The PDK used here is IHP SG13G2 with a modified .lib file: the timing, capacitance and power values were changed, while the .lef, .gds and wire RC files are unchanged. All results below are for the modified .lib, and differ from what the original PDK gives.

`config.mk`:
```
export PLATFORM = ihp-sg13g2
export DESIGN_NAME = multi_channel_counter
export DESIGN_NICKNAME = d
export VERILOG_FILES = /design/src/rtl/counter_pkg.sv /design/src/rtl/counter_channel.sv /design/src/rtl/multi_channel_counter.sv
export SDC_FILE = /design/constraint.sdc
export NUM_CORES = 1
export LEC_CHECK = 0
export ABC_AREA = 1
export BUFFER_PORTS_ARGS = -buffer_cell sg13g2_buf_2
export CAP_MARGIN = 40
export CORE_AREA = 18 18 267 393
export DETAILED_ROUTE_END_ITERATION = 10
export DIE_AREA = 0 0 285 411
export LIB_FILES = /design/modified/sg13g2_stdcell_typ_1p20V_25C.lib
export PLACE_DENSITY = 0.9
export REMOVE_ABC_BUFFERS = 1
export SYNTH_ARGS = -nofsm -noshare
export SYNTH_HDL_FRONTEND = slang
export SYNTH_SLANG_ARGS = --single-unit
export TNS_END_PERCENT = 10
```
`constraint.sdc`:
```
create_clock -name clk -period 2.3 [get_ports clk]
set_input_delay 0.46 -clock clk [delete_from_list [all_inputs] [get_ports clk]]
set_output_delay 0.46 -clock clk [all_outputs]
set_load 0.1 [all_outputs]
```
`src/rtl/counter_pkg.sv`:
```
// Shared types for the multi-channel event/duration counter.
package counter_pkg;

  localparam int unsigned MODE_W = 2;

  typedef enum logic [MODE_W-1:0] {
    MODE_WRAP = 2'd0,
    MODE_SAT  = 2'd1,
    MODE_RUN  = 2'd2
  } mode_t;

  typedef enum logic {
    IDLE     = 1'b0,
    COUNTING = 1'b1
  } ch_state_t;

  // The reserved encoding 3 behaves as WRAP.
  function automatic mode_t mode_decode(input logic [MODE_W-1:0] m);
    case (m)
      2'd1:    return MODE_SAT;
      2'd2:    return MODE_RUN;
      default: return MODE_WRAP;
    endcase
  endfunction

endpackage

```
`src/rtl/counter_channel.sv`:
```
// One counter channel: IDLE/COUNTING FSM with wrap, saturate and run-length modes.
module counter_channel
  import counter_pkg::*;
#(
  parameter int unsigned COUNTER_WIDTH = 32
) (
  input  logic                     clk,
  input  logic                     rst,
  input  logic                     clr_i,
  input  logic                     enable_i,
  input  logic [MODE_W-1:0]        mode_i,
  input  logic [COUNTER_WIDTH-1:0] limit_i,
  output logic [COUNTER_WIDTH-1:0] count_o,
  output logic [COUNTER_WIDTH-1:0] run_len_o,
  output logic                     run_valid_o,
  output logic                     wrap_pulse_o,
  output logic                     overflow_o
);

  localparam logic [COUNTER_WIDTH-1:0] CNT_MAX = '1;
  localparam logic [COUNTER_WIDTH-1:0] CNT_ONE = COUNTER_WIDTH'(1);

  ch_state_t                state_q, state_d;
  logic [COUNTER_WIDTH-1:0] count_q, count_d;
  logic [COUNTER_WIDTH-1:0] run_len_q, run_len_d;
  logic                     run_valid_q, run_valid_d;
  logic                     wrap_q, wrap_d;
  logic                     ovf_q, ovf_d;
  logic [COUNTER_WIDTH-1:0] inc;
  mode_t                    mode_e;

  assign inc    = count_q + CNT_ONE;
  assign mode_e = mode_decode(mode_i);

  always_comb begin
    state_d     = state_q;
    count_d     = count_q;
    run_len_d   = run_len_q;
    run_valid_d = 1'b0;
    wrap_d      = 1'b0;
    ovf_d       = ovf_q;
    if (clr_i) begin
      state_d = IDLE;
      count_d = '0;
      ovf_d   = 1'b0;
    end else if (enable_i) begin
      state_d = COUNTING;
      unique case (mode_e)
        // A count above a lowered limit rolls over too, so WRAP never wraps implicitly.
        MODE_WRAP: begin
          if (count_q >= limit_i) begin
            count_d = '0;
            wrap_d  = 1'b1;
            ovf_d   = 1'b1;
          end else begin
            count_d = inc;
            if (inc == limit_i) ovf_d = 1'b1;
          end
        end
        MODE_SAT: begin
          if (count_q >= limit_i) begin
            ovf_d = 1'b1;
          end else begin
            count_d = inc;
            if (inc == limit_i) ovf_d = 1'b1;
          end
        end
        MODE_RUN: begin
          if (count_q == CNT_MAX) begin
            ovf_d = 1'b1;
          end else begin
            count_d = inc;
            if (inc == CNT_MAX) ovf_d = 1'b1;
          end
        end
      endcase
    end else if (state_q == COUNTING) begin
      state_d = IDLE;
      if (mode_e == MODE_RUN) begin
        run_len_d   = count_q;
        run_valid_d = 1'b1;
        count_d     = '0;
      end
    end
  end

  always_ff @(posedge clk) begin
    if (rst) begin
      state_q     <= IDLE;
      count_q     <= '0;
      run_len_q   <= '0;
      run_valid_q <= 1'b0;
      wrap_q      <= 1'b0;
      ovf_q       <= 1'b0;
    end else begin
      state_q     <= state_d;
      count_q     <= count_d;
      run_len_q   <= run_len_d;
      run_valid_q <= run_valid_d;
      wrap_q      <= wrap_d;
      ovf_q       <= ovf_d;
    end
  end

  assign count_o      = count_q;
  assign run_len_o    = run_len_q;
  assign run_valid_o  = run_valid_q;
  assign wrap_pulse_o = wrap_q;
  assign overflow_o   = ovf_q;

endmodule

```
`src/rtl/multi_channel_counter.sv`:
```
// Multi-channel event/duration counter with mode-change clear and coherent snapshot.
module multi_channel_counter
  import counter_pkg::*;
#(
  parameter int unsigned NUM_CH        = 4,
  parameter int unsigned COUNTER_WIDTH = 32
) (
  input  logic                              clk,
  input  logic                              rst,
  input  logic [NUM_CH-1:0]                 enable,
  input  logic [NUM_CH-1:0]                 clear,
  input  logic [MODE_W-1:0]                 mode,
  input  logic [COUNTER_WIDTH-1:0]          limit,
  input  logic                              snap,
  output logic [NUM_CH*COUNTER_WIDTH-1:0]   count,
  output logic [NUM_CH*COUNTER_WIDTH-1:0]   run_len,
  output logic [NUM_CH-1:0]                 run_valid,
  output logic [NUM_CH-1:0]                 wrap_pulse,
  output logic [NUM_CH-1:0]                 overflow,
  output logic [NUM_CH*COUNTER_WIDTH-1:0]   snap_count,
  output logic                              snap_valid
);

  logic [MODE_W-1:0]               mode_q;
  logic                            mode_chg;
  logic [NUM_CH*COUNTER_WIDTH-1:0] snap_count_q;
  logic                            snap_valid_q;

  assign mode_chg = (mode != mode_q);

  for (genvar g = 0; g < NUM_CH; g++) begin : g_ch
    counter_channel #(
      .COUNTER_WIDTH(COUNTER_WIDTH)
    ) u_ch (
      .clk         (clk),
      .rst         (rst),
      .clr_i       (clear[g] | mode_chg),
      .enable_i    (enable[g]),
      .mode_i      (mode),
      .limit_i     (limit),
      .count_o     (count[g*COUNTER_WIDTH +: COUNTER_WIDTH]),
      .run_len_o   (run_len[g*COUNTER_WIDTH +: COUNTER_WIDTH]),
      .run_valid_o (run_valid[g]),
      .wrap_pulse_o(wrap_pulse[g]),
      .overflow_o  (overflow[g])
    );
  end

  // Captures the registered counts, i.e. the values before this edge's update.
  always_ff @(posedge clk) begin
    if (rst) begin
      mode_q       <= '0;
      snap_count_q <= '0;
      snap_valid_q <= 1'b0;
    end else begin
      mode_q       <= mode;
      snap_valid_q <= snap;
      if (snap) snap_count_q <= count;
    end
  end

  assign snap_count = snap_count_q;
  assign snap_valid = snap_valid_q;

endmodule

```
`ihp-sg13g2_excerpts/config.mk`:
```
# Excerpt of ihp-sg13g2/config.mk
# A value set with ?= is a default, which the design's own settings replace.
export DONT_USE_CELLS += \
sg13g2_lgcp_1 \
sg13g2_sighold \
sg13g2_slgcp_1 \
sg13g2_dfrbp_2
export MIN_ROUTING_LAYER    ?= Metal2
export MAX_ROUTING_LAYER    ?= Metal5
```
`ihp-sg13g2_excerpts/tech.lef`:
```
# Excerpt of ihp-sg13g2/lef/sg13g2_tech.lef
LAYER Metal2
  TYPE ROUTING ;
  DIRECTION VERTICAL ;
  PITCH 0.48 ;
  WIDTH 0.20 ;
END Metal2
LAYER Metal3
  TYPE ROUTING ;
  DIRECTION HORIZONTAL ;
  PITCH 0.42 ;
  WIDTH 0.20 ;
END Metal3
LAYER Metal4
  TYPE ROUTING ;
  DIRECTION VERTICAL ;
  PITCH 0.48 ;
  WIDTH 0.20 ;
END Metal4
LAYER Metal5
  TYPE ROUTING ;
  DIRECTION HORIZONTAL ;
  PITCH 0.42 ;
  WIDTH 0.20 ;
END Metal5
# Excerpt of ihp-sg13g2/lef/sg13g2_stdcell.lef
SITE CoreSite
  CLASS CORE ;
  SIZE 0.48 BY 3.78 ;
END CoreSite
```
`ihp-sg13g2_excerpts/setRC.tcl`:
```
# Excerpt of ihp-sg13g2/setRC.tcl
# kohm/um and pF/um, for estimates until the routed wires are extracted.
set_layer_rc -layer Metal2 -resistance 2.53519E-03 -capacitance 1.69121E-04
set_layer_rc -layer Metal3 -resistance 1.54329E-03 -capacitance 1.82832E-04
set_layer_rc -layer Metal4 -resistance 6.31424E-04 -capacitance 1.66454E-04
set_layer_rc -layer Metal5 -resistance 6.84051E-04 -capacitance 8.57431E-05
set_wire_rc -signal -resistance 2.07259E-03 -capacitance 1.73072E-04
set_wire_rc -clock -resistance 2.48603E-03 -capacitance 1.44812E-04
```
`ihp-sg13g2_excerpts/modified/cells.lib`:
```
/* modified .lib: these are not the original PDK's values */
/* An excerpt, not the whole library; the values are the modified ones that the flow read. Cells:
   for some kinds of gate, the type with the most instances after synthesis. It also covers part of
   the worst setup path after synthesis. Some of that path's arcs have their delay table, with only
   the index points near the path's slews and loads. Further tables are examples, with their first
   few index points only. Everything else is left out. */
/* /design/modified/sg13g2_stdcell_typ_1p20V_25C.lib (modified) */
library (sg13g2_stdcell_typ_1p20V_25C) {
  delay_model : table_lookup;
  capacitive_load_unit (1,pf);
  leakage_power_unit : "1pW";
  time_unit : "1ns";
  voltage_unit : "1V";
  nom_voltage : 1.2;
  power_lut_template (POWER_7x7ds1) {
    variable_1 : input_transition_time;
    variable_2 : total_output_net_capacitance;
  }
  lu_table_template (TIMING_DELAY_7x7ds1) {
    variable_1 : input_net_transition;
    variable_2 : total_output_net_capacitance;
  }
  power_lut_template (passive_POWER_7x1ds1) {
    variable_1 : input_transition_time;
  }
  cell (sg13g2_a21o_1) {
    area : 12.7008;
    cell_leakage_power : 191.538;
    pin (X) {
      direction : "output";
      function : "((A1*A2)+B1)";
      max_capacitance : 0.3;
      timing () {
        related_pin : "A1";
        timing_sense : positive_unate;
        timing_type : combinational;
        cell_rise (TIMING_DELAY_7x7ds1) {
          index_1 ("0.0186, 0.0966, 0.174");
          index_2 ("0.001, 0.0234");
          values ( \
            "0.0815764, 0.152975", \
            "0.117809, 0.189334", \
            "0.143488, 0.216146" \
          );
        }
      }
    }
    pin (A1) {
      direction : "input";
      capacitance : 0.00244582;
      rise_capacitance : 0.00243898;
      fall_capacitance : 0.00245267;
    }
    pin (A2) {
      direction : "input";
      capacitance : 0.00252661;
      rise_capacitance : 0.00256625;
      fall_capacitance : 0.00248695;
    }
    pin (B1) {
      direction : "input";
      capacitance : 0.00236847;
      rise_capacitance : 0.00242636;
      fall_capacitance : 0.00231058;
    }
  }
  cell (sg13g2_and2_1) {
    area : 9.072;
    cell_leakage_power : 125.225;
    pin (X) {
      direction : "output";
      function : "(A*B)";
      max_capacitance : 0.3;
      timing () {
        related_pin : "A";
        timing_sense : positive_unate;
        timing_type : combinational;
        cell_rise (TIMING_DELAY_7x7ds1) {
          index_1 ("0.0186, 0.0966");
          index_2 ("0.001, 0.0234");
          values ( \
            "0.0709383, 0.144538", \
            "0.105381, 0.180022" \
          );
        }
      }
    }
    pin (A) {
      direction : "input";
      capacitance : 0.00294937;
      rise_capacitance : 0.00295147;
      fall_capacitance : 0.00294726;
    }
    pin (B) {
      direction : "input";
      capacitance : 0.0029419;
      rise_capacitance : 0.00300382;
      fall_capacitance : 0.00287998;
    }
  }
  cell (sg13g2_buf_1) {
    area : 7.2576;
    cell_leakage_power : 87.1504;
    pin (X) {
      direction : "output";
      function : "A";
      max_capacitance : 0.3;
    }
    pin (A) {
      direction : "input";
      capacitance : 0.00183335;
      rise_capacitance : 0.00185711;
      fall_capacitance : 0.00180958;
    }
  }
  cell (sg13g2_buf_4) {
    area : 14.5152;
    pin (X) {
      direction : "output";
      function : "A";
      max_capacitance : 1.2;
      timing () {
        related_pin : "A";
        timing_sense : positive_unate;
        timing_type : combinational;
        cell_rise (TIMING_DELAY_7x7ds1) {
          index_1 ("0.174, 0.3294, 0.6408");
          index_2 ("0.001, 0.0936, 0.156");
          values ( \
            "0.157697, 0.245681, 0.294103", \
            "0.206478, 0.300418, 0.347615", \
            "0.277942, 0.381415, 0.429765" \
          );
        }
      }
    }
    pin (A) {
      direction : "input";
      capacitance : 0.00299874;
      rise_capacitance : 0.00312595;
      fall_capacitance : 0.00287154;
    }
  }
  cell (sg13g2_dfrbpq_1) {
    area : 48.9888;
    cell_leakage_power : 428.833;
    pin (Q) {
      direction : "output";
      function : "IQ";
      max_capacitance : 0.3;
      timing () {
        related_pin : "CLK";
        timing_sense : non_unate;
        timing_type : rising_edge;
        cell_rise (TIMING_DELAY_7x7ds1) {
          index_1 ("0.0186, 0.0966, 0.174");
          index_2 ("0.0648, 0.108, 0.18");
          values ( \
            "0.437765, 0.593169, 0.852099", \
            "0.48704, 0.642547, 0.901642", \
            "0.520224, 0.675683, 0.934675" \
          );
        }
      }
    }
    pin (CLK) {
      direction : "input";
      capacitance : 0.00218805;
      rise_capacitance : 0.00234579;
      fall_capacitance : 0.00200402;
      internal_power () {
        rise_power (passive_POWER_7x1ds1) {
          index_1 ("0.0186, 0.0966, 0.174");
          values ( \
            "0.00806416, 0.00778216, 0.00780144" \
          );
        }
      }
    }
    pin (D) {
      direction : "input";
      capacitance : 0.0011215;
      rise_capacitance : 0.00111353;
      fall_capacitance : 0.00112948;
    }
    pin (RESET_B) {
      direction : "input";
      capacitance : 0.00401846;
      rise_capacitance : 0.00402631;
      fall_capacitance : 0.00401192;
    }
    ff (IQ,IQN) {
      clear : "RESET_B'";
      clocked_on : "CLK";
      next_state : "D";
    }
  }
  cell (sg13g2_inv_1) {
    area : 5.4432;
    cell_leakage_power : 78.124;
    pin (Y) {
      direction : "output";
      function : "!(A)";
      max_capacitance : 0.3;
      internal_power () {
        related_pin : "A";
        rise_power (POWER_7x7ds1) {
          index_1 ("0.0186, 0.0966");
          index_2 ("0.001, 0.0234");
          values ( \
            "0.0018676, 0.00240161", \
            "0.00186704, 0.00210435" \
          );
        }
      }
    }
    pin (A) {
      direction : "input";
      capacitance : 0.00309685;
      rise_capacitance : 0.00315274;
      fall_capacitance : 0.00304097;
    }
  }
  cell (sg13g2_inv_4) {
    area : 10.8864;
    pin (Y) {
      direction : "output";
      function : "!(A)";
      max_capacitance : 1.2;
      timing () {
        related_pin : "A";
        timing_sense : negative_unate;
        timing_type : combinational;
        cell_rise (TIMING_DELAY_7x7ds1) {
          index_1 ("0.0186, 0.0966");
          index_2 ("0.001, 0.0936");
          values ( \
            "0.0126996, 0.0641513", \
            "0.0236102, 0.0963862" \
          );
        }
      }
    }
    pin (A) {
      direction : "input";
      capacitance : 0.0121188;
      rise_capacitance : 0.0123361;
      fall_capacitance : 0.0119014;
    }
  }
  cell (sg13g2_nand2_1) {
    area : 7.2576;
    cell_leakage_power : 116.994;
    pin (Y) {
      direction : "output";
      function : "!(A*B)";
      max_capacitance : 0.3;
      internal_power () {
        related_pin : "B";
        rise_power (POWER_7x7ds1) {
          index_1 ("0.0186, 0.0966");
          index_2 ("0.001, 0.0234");
          values ( \
            "0.00182224, 0.00196007", \
            "0.00167973, 0.0018329" \
          );
        }
      }
    }
    pin (A) {
      direction : "input";
      capacitance : 0.00225103;
      rise_capacitance : 0.00228356;
      fall_capacitance : 0.00221849;
    }
    pin (B) {
      direction : "input";
      capacitance : 0.00232293;
      rise_capacitance : 0.0024149;
      fall_capacitance : 0.00223096;
    }
  }
  cell (sg13g2_nand3_1) {
    area : 9.072;
    pin (Y) {
      direction : "output";
      function : "!(A*B*C)";
      max_capacitance : 0.3;
      timing () {
        related_pin : "A";
        timing_sense : negative_unate;
        timing_type : combinational;
        cell_fall (TIMING_DELAY_7x7ds1) {
          index_1 ("0.0186, 0.0966");
          index_2 ("0.001, 0.0234, 0.039");
          values ( \
            "0.0395366, 0.162219, 0.245975", \
            "0.0624785, 0.195373, 0.279607" \
          );
        }
      }
    }
    pin (A) {
      direction : "input";
      capacitance : 0.00224622;
      rise_capacitance : 0.00227428;
      fall_capacitance : 0.00221816;
    }
    pin (B) {
      direction : "input";
      capacitance : 0.0023474;
      rise_capacitance : 0.00242963;
      fall_capacitance : 0.00226517;
    }
    pin (C) {
      direction : "input";
      capacitance : 0.00232375;
      rise_capacitance : 0.0024182;
      fall_capacitance : 0.00222931;
    }
  }
  cell (sg13g2_nor2_1) {
    area : 7.2576;
    cell_leakage_power : 103.654;
    pin (Y) {
      direction : "output";
      function : "!(A+B)";
      max_capacitance : 0.3;
    }
    pin (A) {
      direction : "input";
      capacitance : 0.00340556;
      rise_capacitance : 0.00337364;
      fall_capacitance : 0.00343748;
    }
    pin (B) {
      direction : "input";
      capacitance : 0.00326935;
      rise_capacitance : 0.0033519;
      fall_capacitance : 0.00318678;
    }
  }
  cell (sg13g2_nor2_2) {
    area : 10.8864;
    pin (Y) {
      direction : "output";
      function : "!(A+B)";
      max_capacitance : 0.3;
      timing () {
        related_pin : "B";
        timing_sense : negative_unate;
        timing_type : combinational;
        cell_rise (TIMING_DELAY_7x7ds1) {
          index_1 ("0.0186, 0.0966");
          index_2 ("0.001, 0.0234");
          values ( \
            "0.0350988, 0.112228", \
            "0.0582909, 0.150563" \
          );
        }
      }
    }
    pin (A) {
      direction : "input";
      capacitance : 0.00649972;
      rise_capacitance : 0.00644851;
      fall_capacitance : 0.00655092;
    }
    pin (B) {
      direction : "input";
      capacitance : 0.00627684;
      rise_capacitance : 0.00644125;
      fall_capacitance : 0.00611241;
    }
  }
  cell (sg13g2_o21ai_1) {
    area : 9.072;
    cell_leakage_power : 132.972;
    pin (Y) {
      direction : "output";
      function : "!((A1+A2)*B1)";
      max_capacitance : 0.3;
      timing () {
        related_pin : "A1";
        timing_sense : negative_unate;
        timing_type : combinational;
        cell_rise (TIMING_DELAY_7x7ds1) {
          index_1 ("0.0186, 0.0966");
          index_2 ("0.001, 0.0234, 0.039");
          values ( \
            "0.0574837, 0.192319, 0.284646", \
            "0.0819995, 0.220188, 0.312758" \
          );
        }
      }
    }
    pin (A1) {
      direction : "input";
      capacitance : 0.00306811;
      rise_capacitance : 0.0031524;
      fall_capacitance : 0.00298382;
    }
    pin (A2) {
      direction : "input";
      capacitance : 0.00303995;
      rise_capacitance : 0.00321006;
      fall_capacitance : 0.00286983;
    }
    pin (B1) {
      direction : "input";
      capacitance : 0.00292076;
      rise_capacitance : 0.00300265;
      fall_capacitance : 0.00283887;
    }
  }
  cell (sg13g2_or3_1) {
    area : 12.7008;
    cell_leakage_power : 148.746;
    pin (X) {
      direction : "output";
      function : "(A+B+C)";
      max_capacitance : 0.3;
      timing () {
        related_pin : "A";
        timing_sense : positive_unate;
        timing_type : combinational;
        cell_rise (TIMING_DELAY_7x7ds1) {
          index_1 ("0.0186, 0.0966");
          index_2 ("0.001, 0.0234");
          values ( \
            "0.0690753, 0.141451", \
            "0.112823, 0.18562" \
          );
        }
      }
    }
    pin (A) {
      direction : "input";
      capacitance : 0.00298336;
      rise_capacitance : 0.00299553;
      fall_capacitance : 0.00297121;
    }
    pin (B) {
      direction : "input";
      capacitance : 0.00290677;
      rise_capacitance : 0.00294904;
      fall_capacitance : 0.00286451;
    }
    pin (C) {
      direction : "input";
      capacitance : 0.00276354;
      rise_capacitance : 0.0028743;
      fall_capacitance : 0.0026528;
    }
  }
  cell (sg13g2_tiehi) {
    area : 7.2576;
    cell_leakage_power : 55.7435;
    pin (L_HI) {
      direction : "output";
      function : "1";
    }
  }
  cell (sg13g2_xnor2_1) {
    area : 14.5152;
    cell_leakage_power : 196.715;
    pin (Y) {
      direction : "output";
      function : "!(A^B)";
      max_capacitance : 0.3;
      timing () {
        related_pin : "A";
        timing_sense : non_unate;
        timing_type : combinational;
        cell_rise (TIMING_DELAY_7x7ds1) {
          index_1 ("0.0186, 0.0966");
          index_2 ("0.001, 0.0234");
          values ( \
            "0.0429729, 0.147268", \
            "0.0647309, 0.172681" \
          );
        }
      }
    }
    pin (A) {
      direction : "input";
      capacitance : 0.00432878;
      rise_capacitance : 0.00435433;
      fall_capacitance : 0.00430322;
    }
    pin (B) {
      direction : "input";
      capacitance : 0.003918;
      rise_capacitance : 0.0039344;
      fall_capacitance : 0.0039016;
    }
  }
}
```
(results with the modified .lib)
======== Word-level counts from Yosys, hierarchy flattened ========
Cells that the tools add are included.
storage, ports and cells
  flip-flop bits (word level) ............. 403
  bits in latches ......................... 0
  RAM bits ................................ 0
  ROM bits ................................ 0
  bits of input ports ..................... 45
  output and inout port bits .............. 397
  word-level logic and storage cells ...... 174
  memories ................................ 0
cells by class
  add/subtract/negate cells ............... 4
  multipliers ............................. 0
  divide/modulo/power cells ............... 0
  $lt $le $gt $ge ......................... 4
  equal/unequal tests ..................... 33
  shift operators ......................... 0
  muxes and demuxes ....................... 55
  bitwise gates (word level) .............. 17
  reduce and logical (&&, ||, !) cells .... 34
operator list
  kind                                                   count
  2-to-1 mux 32 bit                                      21
  one-hot mux 32 bit (3 select lines)                    4
  == test 32 bit, second input constant                  8
  adder 32 x 1 -> 32 bit, second input constant          4
  == test 32 bit                                         4
  >= comparator 32 bit                                   4
  AND reduction 4 bit                                    8
  OR reduction 4 bit                                     8
  2-to-1 mux 1 bit                                       25
  inequality test 3 x 1 -> 1 bit, second input constant  8
  inequality test 3 bit, second input constant           8
  nonzero test 2 bit                                     8
  inverter 1 bit                                         13
  AND reduction 3 bit                                    4
  OR reduction 2 bit                                     5
  one-hot mux 1 bit (2 select lines)                     4
  == test 2 x 1 -> 1 bit, second input constant          2
  == test 2 bit, second input constant                   2
  bitwise OR 1 bit                                       4
  one-hot mux 2 bit (2 select lines)                     1
  zero test 2 bit                                        1
  inequality test 2 bit                                  1

======== Depth between registers and ports, before layout ========
  word-level depth ........................ 6
  mapped depth ............................ 43
  gate-level depth less buffers ........... 37

======== By module ========
A second synthesis with hierarchy kept.
unflattened totals
  cells, all modules ...................... 3,879
  area, all modules ....................... 50,491.1 um^2
by module, submodules not included
  module                              instances  cells an instance  area each (um^2)  sequential area each (um^2)
  counter_channel (g_ch[0].u_ch ...)  2          760                9,316.9           3,331.2
  multi_channel_counter               1          833                13,054.6          6,417.5
  counter_channel (g_ch[2].u_ch)      1          774                9,471.2           3,331.2
  counter_channel (g_ch[3].u_ch)      1          752                9,331.5           3,331.2

======== Least setup slack after synthesis ========
Ideal clock, no wire load.
  path kind ............................... register to register
  start point ............................. reg g_ch[2].u_ch.count_q[2]
  end point ............................... reg g_ch[2].u_ch.count_q[26]
  library setup time ...................... 0.148 ns
  data arrival time ....................... 2.939 ns
  data required time ...................... 2.152 ns
  path slack .............................. -0.787 ns
  cell stages (with the launch flop) ...... 43
  path buffers ............................ 8
  clock period less this slack ............ 3.087 ns
  cells stage by stage .................... dfrbpq_1 buf_4 nand2_1 nor2_2 nand2_2 inv_2 nand2b_2 inv_2 nand3_1 inv_1 nand2_2 inv_4 nand2_2 inv_4 nand3_1 buf_4 inv_2 nand2_2 (+7 left out) nand4_1 buf_4 inv_4 nand4_1 buf_4 inv_4 nand2_2 inv_4 nand4_1 nand2_2 buf_8 inv_4 nand2_2 nand2_2 inv_4 buf_16 nand3_1 inv_1
on the way
  word-level cells in the longest chain between the ends .. 4
  elaborated cells between the ends (all ways) .. 11
  classes of those cells .................. 1 x add/sub; 1 x order compare; 3 x eq/ne; 5 x mux; 1 x reduce/logical
ends and longest elaborated chain
  item                                                                   line                                                                 RTL
  start, declared                                                        counter_channel.sv:24                                                logic [COUNTER_WIDTH-1:0] count_q, count_d;
  start signal, assigned                                                 counter_channel.sv:97                                                count_q <= count_d;
  adder 32 x 1 -> 32 bit / >= comparator 32 bit (equally long branches)  counter_channel.sv:32, counter_channel.sv:51, counter_channel.sv:61
  2-to-1 mux 32 bit (on tied branches)                                   counter_channel.sv:69, counter_channel.sv:51, counter_channel.sv:61
  one-hot mux 32 bit (3 select lines)                                    counter_channel.sv:48                                                unique case (mode_e)
  2-to-1 mux 32 bit                                                      counter_channel.sv:46                                                end else if (enable_i) begin
Parallel ways exist; a longest one is shown, timed or not. The select of a mux whose other input is x is not followed.
A chain may end at the register's enable or synchronous reset.

======== Worst setup path in the final report ========
  start point ............................. reg g_ch[2].u_ch.count_q[1]
  end point ............................... reg g_ch[2].u_ch.count_q[18]
The elaborated chain is that of the path after synthesis.

======== Use of the excerpt's cells after synthesis ========
cells by type
  cell type                      count  area (um^2)
  nand2_1                        863    6,263.3
  inv_1                          765    4,164.0
  dfrbpq_1                       403    19,742.5
  o21ai_1                        366    3,320.4
  nand3_1                        305    2,767.0
  buf_1                          197    1,429.7
  a21o_1                         189    2,400.5
  xnor2_1                        170    2,467.6
  buf_4                          65     943.5
  nor2_1                         34     246.8
  and2_1                         18     163.3
  inv_4                          11     119.8
  nor2_2                         3      32.7
  or3_1                          2      25.4
  tiehi                          1      7.3
  types not in the excerpt (18)  370    4,505.2
  total                          3,762  48,598.7

======== Worst setup path after synthesis, arc by arc ========
Ideal clock, no wire load.
start of the path
  path kind ............................... register to register
  launch clock arrival .................... 0.0000 ns
arcs
  cell type       pins      edge in and out  slew at the input (ns)  fanout  load capacitance (pF)  cell delay (ns)
  dfrbpq_1        CLK -> Q  rise -> rise     0.0000                  2       0.1031                 0.5639
  buf_4           A -> X    rise -> rise     0.5495                  6       0.0150                 0.2722
  nand2_1         A -> Y    rise -> fall     0.0619                  1       0.0061                 0.0600
  nor2_2          B -> Y    fall -> rise     0.0486                  2       0.0084                 0.0713
  nand2_2         A -> Y    rise -> fall     0.0647                  2       0.0099                 0.0559
  inv_2           A -> Y    fall -> rise     0.0444                  2       0.0067                 0.0247
  nand2b_2        B -> Y    rise -> fall     0.0198                  2       0.0099                 0.0429
  inv_2           A -> Y    fall -> rise     0.0410                  1       0.0023                 0.0186
  nand3_1         A -> Y    rise -> fall     0.0128                  2       0.0069                 0.0702
  inv_1           A -> Y    fall -> rise     0.0775                  1       0.0044                 0.0362
  nand2_2         A -> Y    rise -> fall     0.0288                  2       0.0149                 0.0557
  inv_4           A -> Y    fall -> rise     0.0538                  5       0.0137                 0.0260
  (+19 left out)  --        --               --                      --      --                     --
  nand2_2         A -> Y    rise -> fall     0.0132                  4       0.0199                 0.0607
  inv_4           A -> Y    fall -> rise     0.0690                  3       0.0070                 0.0240
  nand4_1         A -> Y    rise -> fall     0.0183                  1       0.0043                 0.0750
  nand2_2         A -> Y    fall -> rise     0.0785                  1       0.0070                 0.0413
  buf_8           A -> X    rise -> rise     0.0326                  3       0.0216                 0.0785
  inv_4           A -> Y    rise -> fall     0.0276                  5       0.0145                 0.0203
  nand2_2         A -> Y    fall -> rise     0.0143                  2       0.0074                 0.0256
  nand2_2         A -> Y    rise -> fall     0.0357                  1       0.0119                 0.0517
  inv_4           A -> Y    fall -> rise     0.0470                  8       0.0417                 0.0427
  buf_16          A -> X    rise -> rise     0.0409                  10      0.0240                 0.0792
  nand3_1         A -> Y    rise -> fall     0.0234                  1       0.0030                 0.0522
  inv_1           A -> Y    fall -> rise     0.0473                  1       0.0011                 0.0213
at the end point
  data arrival time ....................... 2.9389 ns
  data required time ...................... 2.1520 ns
  path slack .............................. -0.7870 ns

(results with the modified .lib)
==> summary.txt <==
Floorplanning
  • Die height: 411 um
  • Die width: 285 um
  • Starting Density: 52.8%
  • Die ar.: 0.117 mm2
  • Site Rows: 98
  • Well Taps: 0
  • Io pins: 442
  • Core Footprint: 0.0921 mm2

Cells and area
  • Share of layout cells above drive strength 1: 15.0%
  • Nets: 5,033
  • Most frequent cells in the layout: nand2_1 (814), inv_1 (762), buf_1 (554), buf_2 (514), tiehi (403)
  • N_diodes: 0
  • Fillcell total: 4,452
  • Multi-input logic area: 0.0206 mm2
  • Reg area: 0.0198 mm2
  • Layout area overhead: 24.6%
  • Commonest non-fill, non-tap cell in the layout: nand2_1

Synthesis
  • Ys flop type: dfrbpq_1
  • Synthesis-stage register bit count: 403
  • Synth top area share: 40.6%
  • Syn_area_per_cell: 12.9 um2
  • Post-synthesis sequential area ratio: 40.6%
  • Top post-synthesis cells by area: dfrbpq_1 (41%), nand2_1 (13%), inv_1 (8.6%), o21ai_1 (6.8%), nand3_1 (5.7%)
  • Mapped Area: 0.0486 mm2
  • Synth unique cells: 33
  • Cells after synthesis: 3,762
  • Yosys top cell by area: dfrbpq_1
  • Yosys warns: 1

Worst setup path
  • CP arrival: 2.87 ns
  • R2R Setup Slk: -0.40 ns
  • Slowest cell on crit path: dfrbpq_1
  • Setup crit end kind: flop
  • Critical Path Fanout Max: 7
  • Critical path type: flop to flop
  • Crit start category: flop
  • Required @ worst endpoint: 2.46 ns
  • Top cell by count, worst path: nand2_2
  • Worst path max stage delay: 0.25 ns

Placed design
  • HPWL Detailed: 110 mm
  • IO Port Bufs: 441
  • RD Place Congestion: 0.590

Global routing
  • First-pass GRT wire length: 203 mm
  • Tot GR Track Use: 15.1%
  • Initial antenna violation count: 0
  • Total congestion overflow: 0
  • Vias in the first global route: 26,568
  • Largest net degree at the start of global routing: 9

Power and ir drop
  • PD cells: 223 mW/mm2
  • Worst VDD drop: 0.0303 V
  • Total Power: 13.5 mW
  • Static leakage: 2320 nW

CTS
  • CTS buffer count: 60
  • # H-tree levels: 3
  • Clk buf depth: 3
  • Hold-fix buffers, CTS: 0
  • Worst-Skew Late Latency: 0.31 ns
  • Clock slew at the register clock pins of the worst setup and hold paths: 0.03 ns
  • Clock sink total: 403
  • Root Driver: buf_16
  • TritonCTS clock tree: built

STA
  • Max-fanout violation count: 0
  • Max Fclk: 0.370 GHz
  • Final Hold Violating Endpoints: 0
  • Setup Viol. Count Final: 132
  • Clock Skews: 0.0132 ns
  • Slew Viols, Final: 0
  • Post-layout min period: 2.70 ns
  • Worst slew pin tran: 0.374 ns
  • Worst-case hold slack: 0.327 ns
  • Fin crit share: 117%
  • Final setup margin: -0.401 ns
  • RSZ-0062 raised after global routing: yes
  • Max_slew headroom: 85.1%

Detailed routing
  • First-pass DRT Iterations: 5
  • Number of DRC markers in iteration 0: 2,544
  • Post-route ant nets: 0
  • DR WL/cell: 28.1 um
  • Vias: 29,019
  • DRC: 0
  • Via/cell ratio: 5.81
  • Total wire length: 140 mm

Hold path
  • Min-delay worst type: primary input to flop

Run
  • Max cap viols: 0

Run status
  • Status: complete, but fails checks
  • Failing checks: setup timing
-- critical path, delay by kind of cell (launching register included) --
kind	cells	cell delay, ns
and+or+nand+nor	18	1.35
buffers and inverters	18	0.89
DFF	1	0.25
AOI/OAI and AO/OA	1	0.03
-- cells in the mapped netlist (19+ instances only) --
library cell,count
xnor2_1,170
inv_1,765
nand2b_1,64
buf_8,41
nand4_1,110
nand2_2,19
nand3_1,305
dfrbpq_1,403
nand2_1,863
buf_2,40
nor2_1,34
buf_1,197
buf_4,65
inv_2,26
o21ai_1,366
a21o_1,189
-- metal layers --
metal / part of all wire, % / vias up / wire, um / global-route usage, %
Metal1: - / 13901 / - / -
Metal2: 46 / 12963 / 64900 / 37.4
Metal3: 41 / 2129 / 57400 / 22.0
Metal4: 13 / 26 / 18000 / 2.60
Metal5: 0.10 / - / 144 / 0
-- power breakdown --
part	total (mW)	internal, mW	switching, mW
registers	7.11	7.05	0.0601
clock network	4.85	2.91	1.93
logic	1.55	0.393	1.15
-- cell type report --
class	count	area share [%]
Timing Repair Buffer	1110	16.1
Inverter	804	7.47
Multi-Input combinational cell	2206	34.1
Tie cell	403	4.83
Sequential cell	403	32.6
Clock buffer	65	4.87
Clock inverter	1	0.0180
-- state kept, by name (all words and copies together), names as in the netlist --
register	cells
g_ch.u_ch.count_o	128
g_ch.u_ch.run_len_o	128
snap_count	128
g_ch.u_ch.overflow_o	4
g_ch.u_ch.run_valid_o	4
g_ch.u_ch.state_q	4
g_ch.u_ch.wrap_pulse_o	4
mode_q	2
snap_valid	1
-- cell families (layout without fill, tap and decap cells) --
group,after synthesis,after routing,share of synthesized area [%]
flip-flops,403,403,40.6
other,1,403,0.0149
XOR/XNOR,178,178,5.32
AO/OA/AOI/OAI,562,562,11.9
AND/OR/NAND/NOR,1466,1466,24.7
buffers and inverters,1152,1980,17.4
-- path summary, 6_finish.rpt --
kind                              start                         end  depth (start not counted)
max             g_ch[2].u_ch.count_o[1]    g_ch[2].u_ch.count_o[18]                         37
min                             mode[1]                   mode_q[1]                          3
max reg2reg     g_ch[2].u_ch.count_o[1]    g_ch[2].u_ch.count_o[18]                         37
min reg2reg  g_ch[0].u_ch.run_len_o[28]  g_ch[0].u_ch.run_len_o[28]                          4
-- stage by stage --
step           std cells  area, um2  utilization [%]  worst slack, ns  setup TNS, ns
4_1_cts             4981      60100             65.3           -0.179         -12.10
6_report            4992      60600             65.8           -0.401         -29.12
2_1_floorplan       3816      47600                -           -0.922        -141.41
3_5_place_dp        4835      55900             60.7           -0.321         -25.56
3_3_place_gp        4835      55900             60.7           -0.252         -17.37
5_1_grt             4992      60600             65.8           -0.586         -55.32
-- timing repair --
item	CTS	global route
setup buffers	81	28
pin swaps	17	36
endpoints found under the setup margin	132	132
resized for setup	82	69
Note: power is estimated with default switching activity, not from simulation.
